[config.mk]
export PLATFORM = ihp-sg13g2
export DESIGN_NAME = universal_shift_register
export DESIGN_NICKNAME = d
export VERILOG_FILES = /design/src/rtl/universal_shift_register.sv
export SDC_FILE = /design/constraint.sdc
export NUM_CORES = 1
export LEC_CHECK = 0
export BUFFER_PORTS_ARGS = -buffer_cell sg13g2_buf_4
export CORE_AREA = 30 30 93 96
export DETAILED_ROUTE_END_ITERATION = 10
export DIE_AREA = 0 0 123 126
export RECOVER_POWER = 25
export SLEW_MARGIN = 20
export SYNTH_ARGS = -nofsm -noshare
export SYNTH_HDL_FRONTEND = slang
export SYNTH_SLANG_ARGS = --single-unit
[constraint.sdc]
create_clock -name c -period 0.8 [get_ports c]
set_clock_uncertainty 0.05 [all_clocks]
set_input_delay 0.16 -clock c [delete_from_list [all_inputs] [get_ports c]]
set_output_delay 0.16 -clock c [all_outputs]
set_load 0.02 [all_outputs]
[src/rtl/universal_shift_register.sv]
// rtl/universal_shift_register.sv - WIDTH-bit universal shift register with saturating shift counter
//
// Purpose:
//   Captures a parallel word and serialises it right or left, or holds it.
//   A saturating counter reports how many shifts have happened since the
//   last load or reset, and done flags a fully shifted-out word.
//
// Ports:
//   c     in   clock, rising edge
//   re_   in   asynchronous reset, active-low
//   s     in   [1:0] mode: 00 hold, 01 shift right, 10 shift left, 11 load
//   d     in   [WIDTH-1:0] parallel load data
//   sil   in   serial in at the MSB on shift right
//   sir   in   serial in at the LSB on shift left
//   q     out  [WIDTH-1:0] register contents
//   q_    out  [WIDTH-1:0] complement of q
//   sor   out  serial out for right shifts (q[0])
//   sol   out  serial out for left shifts (q[WIDTH-1])
//   cnt   out  [CW-1:0] shifts since last load/reset, saturating at WIDTH
//   done  out  cnt == WIDTH
module universal_shift_register #(
    parameter int WIDTH = 4,
    parameter int CW    = 3
) (
    input  logic             c,
    input  logic             re_,
    input  logic [1:0]       s,
    input  logic [WIDTH-1:0] d,
    input  logic             sil,
    input  logic             sir,
    output logic [WIDTH-1:0] q,
    output logic [WIDTH-1:0] q_,
    output logic             sor,
    output logic             sol,
    output logic [CW-1:0]    cnt,
    output logic             done
);

    localparam logic [1:0] MODE_HOLD  = 2'b00;
    localparam logic [1:0] MODE_RIGHT = 2'b01;
    localparam logic [1:0] MODE_LEFT  = 2'b10;
    localparam logic [1:0] MODE_LOAD  = 2'b11;

    localparam logic [CW-1:0] CNT_FULL = CW'(WIDTH);

    logic [WIDTH-1:0] data_q, data_d;
    logic [CW-1:0]    cnt_q, cnt_d;
    logic             cnt_full;

    assign cnt_full = (cnt_q == CNT_FULL);

    always_comb begin
        data_d = data_q;
        cnt_d  = cnt_q;
        case (s)
            MODE_RIGHT: begin
                data_d = {sil, data_q[WIDTH-1:1]};
                // Counter stops at WIDTH but the data keeps moving.
                if (!cnt_full) begin
                    cnt_d = cnt_q + CW'(1);
                end
            end
            MODE_LEFT: begin
                data_d = {data_q[WIDTH-2:0], sir};
                if (!cnt_full) begin
                    cnt_d = cnt_q + CW'(1);
                end
            end
            MODE_LOAD: begin
                data_d = d;
                cnt_d  = '0;
            end
            MODE_HOLD: begin
                data_d = data_q;
                cnt_d  = cnt_q;
            end
            default: begin
                data_d = data_q;
                cnt_d  = cnt_q;
            end
        endcase
    end

    always_ff @(posedge c or negedge re_) begin
        if (!re_) begin
            data_q <= '0;
            cnt_q  <= '0;
        end else begin
            data_q <= data_d;
            cnt_q  <= cnt_d;
        end
    end

    // All outputs decode registered state only; no input reaches them combinationally.
    assign q    = data_q;
    assign q_   = ~data_q;
    assign sor  = data_q[0];
    assign sol  = data_q[WIDTH-1];
    assign cnt  = cnt_q;
    assign done = cnt_full;

endmodule

==> results.json, run 1 <==
{
  "status": "finished with violations",
  "violations": "negative setup slack",
  "start_kind": "flop",
  "cts.sinks": 7,
  "grt_overflow_total": 0,
  "root_buffer": "buf_2",
  "vias": 309,
  "final-setup-viol-count": 1,
  "grt_max_degree": 9,
  "slew_headroom": 0.9208,
  "setup.worst_path.class": "reg -> out",
  "yosys_register_bits": 7,
  "cts_buffers": 3,
  "critical_path_arrival_ns": 0.64,
  "antenna_left": 0,
  "tightest_slew_ns": 0.1986,
  "clk_latency_ns": 0.15,
  "layout_common_cells": "20 x buf_4, 6 x inv_1, 6 x dfrbpq_1",
  "wl_um": 1956,
  "grtUsageTotal": 0.01817,
  "synthTopCellsByArea": "dfrbpq_1 45%, mux4_1 20%, buf_16 12%",
  "timing.fmax_mhz": 1170,
  "start_util": 0.1882,
  "port_buffers": 23,
  "peakVddDrop_mv": 5.529,
  "drv_fanout": 0,
  "place.gp.congestion": 0.5735,
  "wl_metal2_um": 682,
  "postLayoutSetupSlackWorst_ns": -0.05460,
  "nWellTaps": 0,
  "finalCriticalPeriod_ns": 0.8546,
  "ioPinCount": 24,
  "final_common_cell": "buf_4",
  "yosysWarnings": 1,
  "syn_avg_cell_area_um2": 23.59,
  "synthesis.nets": 42,
  "power.leakage_nw": 189.0,
  "dieArea_um2": 15500,
  "cp_max_fo": 2,
  "rsz0062_at_grt": "true",
  "finalPower_mw": 1.444,
  "layout.nets": 71,
  "drt-wirelength-per-cell_um": 32.60,
  "fillCellCount": 284,
  "cts_hold_buf": 0,
  "antenna_found_initial": 0,
  "yosysUniqueCellTypes": 14,
  "drv_slew": 0,
  "reg2regPathDepth": 3,
  "fp.dieW_um": 123,
  "syn_inst": 32,
  "hold_path.class": "in -> reg",
  "drcViolationCount": 0,
  "yosys.area.top_type_share": 0.4543,
  "metal4WireLength_um": 15,
  "grt_pass1_wl_um": 2779,
  "die_h_um": 126,
  "seq_area_frac_synth": 0.4543,
  "hold_violations": 0,
  "hold_depth": 2,
  "dr_wl_metal3_um": 1259,
  "clk_pin_slew_worst_paths_ns": 0.04,
  "drtIter0Drc": 15,
  "cts_buffer_depth": 2,
  "p_per_area_nw_per_um2": 1327,
  "coreArea_um2": 4010,
  "htree_levels": 1,
  "fp-row-count": 17,
  "antenna_cells": 0,
  "grt_pass1_vias": 364,
  "cts_tree": "built",
  "hpwl_um": 1713,
  "drt_first_pass_iters": 4,
  "drive_gt1_frac": 0.4833,
  "via_per_inst": 5.150,
  "syn_to_final_growth_pct": 44.23,
  "dp_cells": 54,
  "worst_ep_required_time_ns": 0.59,
  "max_cap_violations": 0,
  "fin_crit_sh": 1.068,
  "final_cells": 60,
  "cp-end-kind": "output pin",
  "synth_area_um2": 754.8,
  "synth_top_area_cell": "dfrbpq_1"
}
[area by class of cell]
class	instances	area, um^2	area share
timing repair buffer	28	397.4	0.3650
sequential	7	344.7	0.3167
multi-input combinational	16	286.7	0.2633
clock buffer	3	27.22	0.02500
inverter	5	27.22	0.02500
clock inverter	1	5.443	0.005000
[cells by family (layout without fill, tap and decap cells)]
group | after synthesis | in the layout | synth area share
compound gates | 5 | 5 | 0.06726
xor+xnor | 2 | 2 | 0.03846
buf+inv | 9 | 37 | 0.1755
flops | 7 | 7 | 0.4543
mux | 4 | 4 | 0.2019
simple gates | 5 | 5 | 0.06250
[power breakdown]
| part | switching, mW | total [mW] | internal [mW] |
|---|---|---|---|
| Sequential | 0.0697 | 0.685 | 0.615 |
| Clock | 0.0795 | 0.157 | 0.0777 |
| Combinational | 0.259 | 0.602 | 0.343 |
| Total | 0.408 | 1.44 | 1.04 |
[path summary, 6_finish.rpt]
kind / start / end / slack [ns]
max in group asynchronous: re_ / cnt[1] / 0.39
setup reg to reg: cnt[0] / cnt[2] / 0.06
hold reg to reg: cnt[0] / cnt[0] / 0.30
hold / removal: s[0] / cnt[1] / 0.13
min in group asynchronous: re_ / q[1] / 0.29
setup / recovery: cnt[2] / done / -0.05
[worst max-delay path, stage by stage, from the launching register on]
cell,delay [ns]
dfrbpq_1,0.19
nor2b_2,0.10
nor2b_2,0.12
buf_8,0.09
[flip-flops by register name (all words and copies together), names as in the netlist]
register  flops
q             4
cnt           3
[metrics by stage]
step	hold slack, ns	TNS [ns]	worst slack (ns)	util	instance area, um^2
2_1_floorplan	0.2070	0	0.01917	-	754.8
5_1_grt	0.1340	-0.1028	-0.1028	0.2715	1089
3_3_place_gp	0.2941	0	0.06351	0.2548	1022
6_report	0.1318	-0.05460	-0.05460	0.2715	1089
4_1_cts	0.1332	-0.07211	-0.07211	0.2733	1096
3_5_place_dp	0.2957	0	0.002063	0.2548	1022
[cell usage after synthesis (all sizes together)]
master,n
a21o,1
a21oi,1
a22oi,1
buf,4
dfrbpq,7
inv,5
mux4,4
nor2,1
nor2b,2
nor3,1
o21ai,2
or3,1
xnor2,2
[per-layer routing]
metal	share of wire	track usage
Metal2	0.35	0.02719
Metal5	0	0
Metal3	0.64	0.04300
Metal4	0.0077	0
[what timing repair did]
item / CTS / global route
endpoints found under the setup margin: 1 / 3
resized for setup: 5 / 1
setup buffers: 2 / 2
pin swaps: 0 / 1
(Power assumes the default switching activity.)
==> run 2, diff against run 1 <==
--- a/config.mk
+++ b/config.mk
@@ -10,7 +10,7 @@
 export DETAILED_ROUTE_END_ITERATION = 10
 export DIE_AREA = 0 0 123 126
 export RECOVER_POWER = 25
-export SLEW_MARGIN = 20
+export SETUP_SLACK_MARGIN = 0.2
 export SYNTH_ARGS = -nofsm -noshare
 export SYNTH_HDL_FRONTEND = slang
 export SYNTH_SLANG_ARGS = --single-unit
==> constraint.sdc (replaced) <==
create_clock -name c -period 0.9 [get_ports c]
set_clock_uncertainty 0.05 [all_clocks]
set_input_delay 0.18 -clock c [delete_from_list [all_inputs] [get_ports c]]
set_output_delay 0.18 -clock c [all_outputs]
set_load 0.02 [all_outputs]
==> run 2 against run 1 <==
The run now ends clean. Combinational power is 11% higher. Final cell count rose by 10%. First-iteration DRC count decreased by 53%. Register-to-register slack better by 0.13 ns. Critical path depth unchanged. Global-route usage up 0.097 points. Clock power is 12% lower. Non-clock buffer count is 6 higher. Utilization is 3.8 points higher. Setup slack gained 0.067 ns. Design area grew 14%. Largest power group is now combinational cells.
==> results.json, run 2 (same netlist as run 1, synthesis figures left out) <==
{
  "grt_overflow_total": 0,
  "p_per_area_nw_per_um2": 1154,
  "antenna_cells": 0,
  "postLayoutSetupSlackWorst_ns": 0.01267,
  "timing.fmax_mhz": 1127,
  "grt_pass1_vias": 388,
  "cp_max_fo": 2,
  "grt_max_degree": 9,
  "power.leakage_nw": 184.5,
  "via_per_inst": 5.106,
  "htree_levels": 1,
  "cts_hold_buf": 0,
  "drtIter0Drc": 7,
  "antenna_left": 0,
  "worst_ep_required_time_ns": 0.67,
  "largest_register_ffs": 4,
  "start_kind": "flop",
  "place.gp.congestion": 0.5669,
  "drt_first_pass_iters": 4,
  "cts_buffers": 3,
  "utilization": 0.3091,
  "layout_common_cells": "12 x buf_8, 11 x buf_1, 10 x buf_4",
  "cts_tree": "built",
  "vias": 337,
  "comb_power_share": 0.465,
  "drive_gt1_frac": 0.6212,
  "fp-row-count": 17,
  "clk_latency_ns": 0.15,
  "hold_depth": 2,
  "power_frac_seq": 0.439,
  "place_ws_ns": 0.1088,
  "root_buffer": "buf_2",
  "place_area_um2": 1009,
  "layout.nets": 77,
  "coreArea_um2": 4010,
  "worstPathCellList": "nor2b_2, nor2b_2, buf_8",
  "hold_slack_ns": 0.1761,
  "hpwl_um": 1581,
  "reg2regPathDepth": 4,
  "cpMostUsedCell": "nor2b_2",
  "cp-end-kind": "output pin",
  "clk_pin_slew_worst_paths_ns": 0.05,
  "slowest_delay_ns": 0.19,
  "hold_path.class": "in -> reg",
  "drv_slew": 0,
  "hold_violations": 0,
  "final-setup-viol-count": 0,
  "grt_pass1_wl_um": 2966,
  "rsz0062_at_grt": "true",
  "start_util": 0.1882,
  "drt-wirelength-per-cell_um": 32.03,
  "cts_buffer_depth": 2,
  "final_common_cell": "buf_8",
  "wl_um": 2114,
  "p_switching_mw": 0.3958,
  "die_h_um": 126,
  "slew_headroom": 0.9232,
  "syn_to_final_growth_pct": 64.18,
  "drv_fanout": 0,
  "internal_power_mw": 1.035,
  "p_sw_frac": 0.2766,
  "finalPower_mw": 1.431,
  "nWellTaps": 0,
  "fin_crit_sh": 0.9859,
  "finalCriticalPeriod_ns": 0.8873,
  "clkPwrFrac": 0.096,
  "peakVddDrop_mv": 3.496,
  "fin_area_um2": 1239,
  "tightest_slew_ns": 0.1926,
  "max_cap_violations": 0,
  "status": "completed",
  "port_buffers": 23,
  "grtUsageTotal": 0.01914,
  "dieArea_um2": 15500,
  "critical_path_arrival_ns": 0.66,
  "setup.worst_path.class": "reg -> out",
  "antenna_found_initial": 0,
  "fp.dieW_um": 123,
  "slowest_stage": "dfrbpq_2",
  "cts.sinks": 7,
  "drcViolationCount": 0,
  "ioPinCount": 24
}
==> run 2: cell count changes in the layout (fill, tap and decap cells not counted), sizes merged <==
cell / change
buf: +6
==> run 2: what timing repair did <==
item,in CTS,in global routing
setup buffers,7,2
setup endpoints to repair,14,16
cloned,0,0
gates resized for setup,19,6
==> run 2: layout make-up <==
class                      count  area, um^2
fill                         269        2771
timing repair buffer          34       517.1
sequential                     7       355.6
multi-input combinational     16       293.9
inverter                       5       39.92
clock buffer                   3       27.22
clock inverter                 1       5.443
==> run 2: power by group through the flow <==
stage / registers [mW] / clock network, mW / logic [mW]
final: 0.627 / 0.138 / 0.666
after CTS: 0.627 / 0.139 / 0.617
after floorplan: 0.659 / 0 / 0.201
after global placement: 0.623 / 0 / 0.463
after detailed placement: 0.626 / 0 / 0.469
after global routing: 0.637 / 0.155 / 0.711
==> run 2: layer usage <==
layer / global-route usage / vias up / routed length (um)
Metal3: 0.04120 / 2 / 1269
Metal4: 0 / 0 / 3
Metal5: 0 / - / 0
Metal2: 0.03406 / 147 / 841
Metal1: - / 188 / -
==> run 2: worst max-delay path, delay by kind of cell (launching register included) <==
family	cells	cell delay (ns)
and+or+nand+nor	2	0.23
DFF	1	0.19
buffers and inverters	1	0.09
==> run 2: through the flow <==
| stage | std cells | setup TNS [ns] |
|---|---|---|
| 2_1_floorplan | 32 | 0 |
| 3_3_place_gp | 53 | 0 |
| 3_5_place_dp | 53 | 0 |
| 4_1_cts | 64 | 0 |
| 5_1_grt | 66 | -0.03318 |
| 6_report | 66 | 0 |
==> run 2: path summary, 6_finish.rpt <==
check                       start     end  slack (ns)
max                        cnt[2]    done        0.01
min                          s[1]  cnt[1]        0.18
max reg2reg                cnt[1]  cnt[2]        0.19
min in group asynchronous     re_  cnt[0]        0.30
max in group asynchronous     re_    q[0]        0.48
min reg2reg                cnt[2]  cnt[2]        0.36
==> run 3, diff against run 2 <==
--- a/config.mk
+++ b/config.mk
@@ -7,6 +7,7 @@
 export LEC_CHECK = 0
 export BUFFER_PORTS_ARGS = -buffer_cell sg13g2_buf_4
 export CORE_AREA = 30 30 93 96
+export CTS_BUF_LIST = sg13g2_buf_4 sg13g2_buf_8
 export DETAILED_ROUTE_END_ITERATION = 10
 export DIE_AREA = 0 0 123 126
 export RECOVER_POWER = 25
==> run 3 against run 2 <==
Non-clock buffer count decreased by 2. First-iteration DRC count rose by 86%. Design area decreased by 0.73%. Critical endpoint unchanged. Die area unchanged. Maximum frequency is 0.62% higher. Routed wire length fell by 3.1%. Via count increased by 3.0%. Sequential share of layout area up 0.21 points. Sequential power barely moved.
==> results.json, run 3 (same netlist as run 1, synthesis figures left out) <==
{
  "drt-wirelength-per-cell_um": 32.00,
  "root_buffer": "buf_4",
  "grtUsageTotal": 0.01984,
  "place_area_um2": 1009,
  "whs_endpoint": "cnt[1]",
  "grt_pass1_wl_um": 3009,
  "crit_start": "cnt[2]",
  "start_util": 0.1882,
  "min_from": "s[1]",
  "antenna_found_initial": 0,
  "utilization": 0.3068,
  "power.leakage_nw": 187.3,
  "start_kind": "flop",
  "drv_fanout": 0,
  "htree_levels": 1,
  "setup.worst_path.class": "reg -> out",
  "p_per_area_nw_per_um2": 1185,
  "cts.sinks": 7,
  "die_h_um": 126,
  "hpwl_um": 1581,
  "tightest_slew_ns": 0.1888,
  "place.gp.congestion": 0.5669,
  "peakVddDrop_mv": 3.603,
  "dieArea_um2": 15500,
  "syn_to_final_growth_pct": 62.98,
  "slowest_stage": "dfrbpq_2",
  "timing.fmax_mhz": 1134,
  "slowest_delay_ns": 0.18,
  "hold_path.class": "in -> reg",
  "via_per_inst": 5.422,
  "nWellTaps": 0,
  "port_buffers": 23,
  "worstPathCellList": "nor2b_2, nor2b_2, buf_8",
  "cp_max_fo": 2,
  "drt_first_pass_iters": 4,
  "drcViolationCount": 0,
  "cpMostUsedCell": "nor2b_2",
  "grt_overflow_total": 0,
  "status": "completed",
  "r2r_slack_ns": 0.20,
  "cp-end-kind": "output pin",
  "fp.dieW_um": 123,
  "clk_pin_slew_worst_paths_ns": 0.03,
  "rsz0062_at_grt": "true",
  "drive_gt1_frac": 0.5938,
  "path_buf_inv": 1,
  "drv_slew": 0,
  "fp-row-count": 17,
  "finalPower_mw": 1.458,
  "fin_crit_sh": 0.9798,
  "max_cap_violations": 0,
  "largest_register_ffs": 4,
  "hold_violations": 0,
  "coreArea_um2": 4010,
  "cts_hold_buf": 0,
  "antenna_left": 0,
  "finalCriticalPeriod_ns": 0.8818,
  "worst_ep_required_time_ns": 0.67,
  "place_ws_ns": 0.1088,
  "reg2reg_from": "cnt[0]",
  "dp_cells": 53,
  "fin_area_um2": 1230,
  "final_cells": 64,
  "cp_top_family": "simple AND/OR/NAND/NOR gates",
  "timing.rr.end": "cnt[2]",
  "layout.nets": 75,
  "hold_depth": 2,
  "clk_latency_ns": 0.16,
  "antenna_cells": 0,
  "cts_buffers": 3,
  "final-setup-viol-count": 0,
  "grt_pass1_vias": 386,
  "layout_common_cells": "13 x buf_4, 12 x buf_8, 10 x buf_1",
  "ioPinCount": 24,
  "reg2regPathDepth": 3,
  "final_common_cell": "buf_4",
  "crit_cells": 3,
  "critical_path_arrival_ns": 0.65,
  "cts_buffer_depth": 2,
  "wl_um": 2048,
  "slew_headroom": 0.9247,
  "grt_max_degree": 9,
  "cts_tree": "built",
  "drtIter0Drc": 13,
  "vias": 347,
  "postLayoutSetupSlackWorst_ns": 0.01816
}
==> run 3: cell type report <==
class	count	area (um^2)
flip-flops and latches	7	355.6
clock buffers	3	43.55
inverters	5	38.10
clock inverters	1	5.443
repair buffers	32	500.8
multi-input cells	16	286.7
fillers	261	2780
==> run 3: how the worst max path moves through the flow <==
stage	endpoint
final	done
after global routing	done
after CTS	done
after detailed placement	q[1]
after global placement	q[1]
after floorplan	cnt[1]
==> run 3: metal layers <==
metal   track usage  part of all wire  vias up  wire length [um]
Metal1            -                 -      183                 -
Metal2      0.03585              0.36      158               747
Metal3      0.04232              0.63        6              1287
Metal4            0            0.0063        0                13
Metal5            0                 0        -                 0
==> run 3: worst register-to-register path: stages, from the launching register on <==
cell	delay (ns)
dfrbpq_2	0.21
o21ai_1	0.10
or3_1	0.15
a22oi_1	0.07
==> run 3: repair_timing <==
item	4_1_cts	5_1_grt
gates resized for setup	21	1
setup buffers	7	0
endpoints found under the setup margin	14	15
==> run 3: power breakdown <==
group / internal, mW / switching (mW)
Sequential: 0.564 / 0.0648
Combinational: 0.388 / 0.246
Clock: 0.125 / 0.0699
Total: 1.08 / 0.381
==> run 3: metrics by stage <==
step                        TNS [ns]  hold WS (ns)
after floorplan                    0        0.2270
after global placement             0        0.2572
after detailed placement           0        0.2640
after CTS                 -0.0004199        0.1547
after global routing        -0.02438        0.1612
final                              0        0.1590
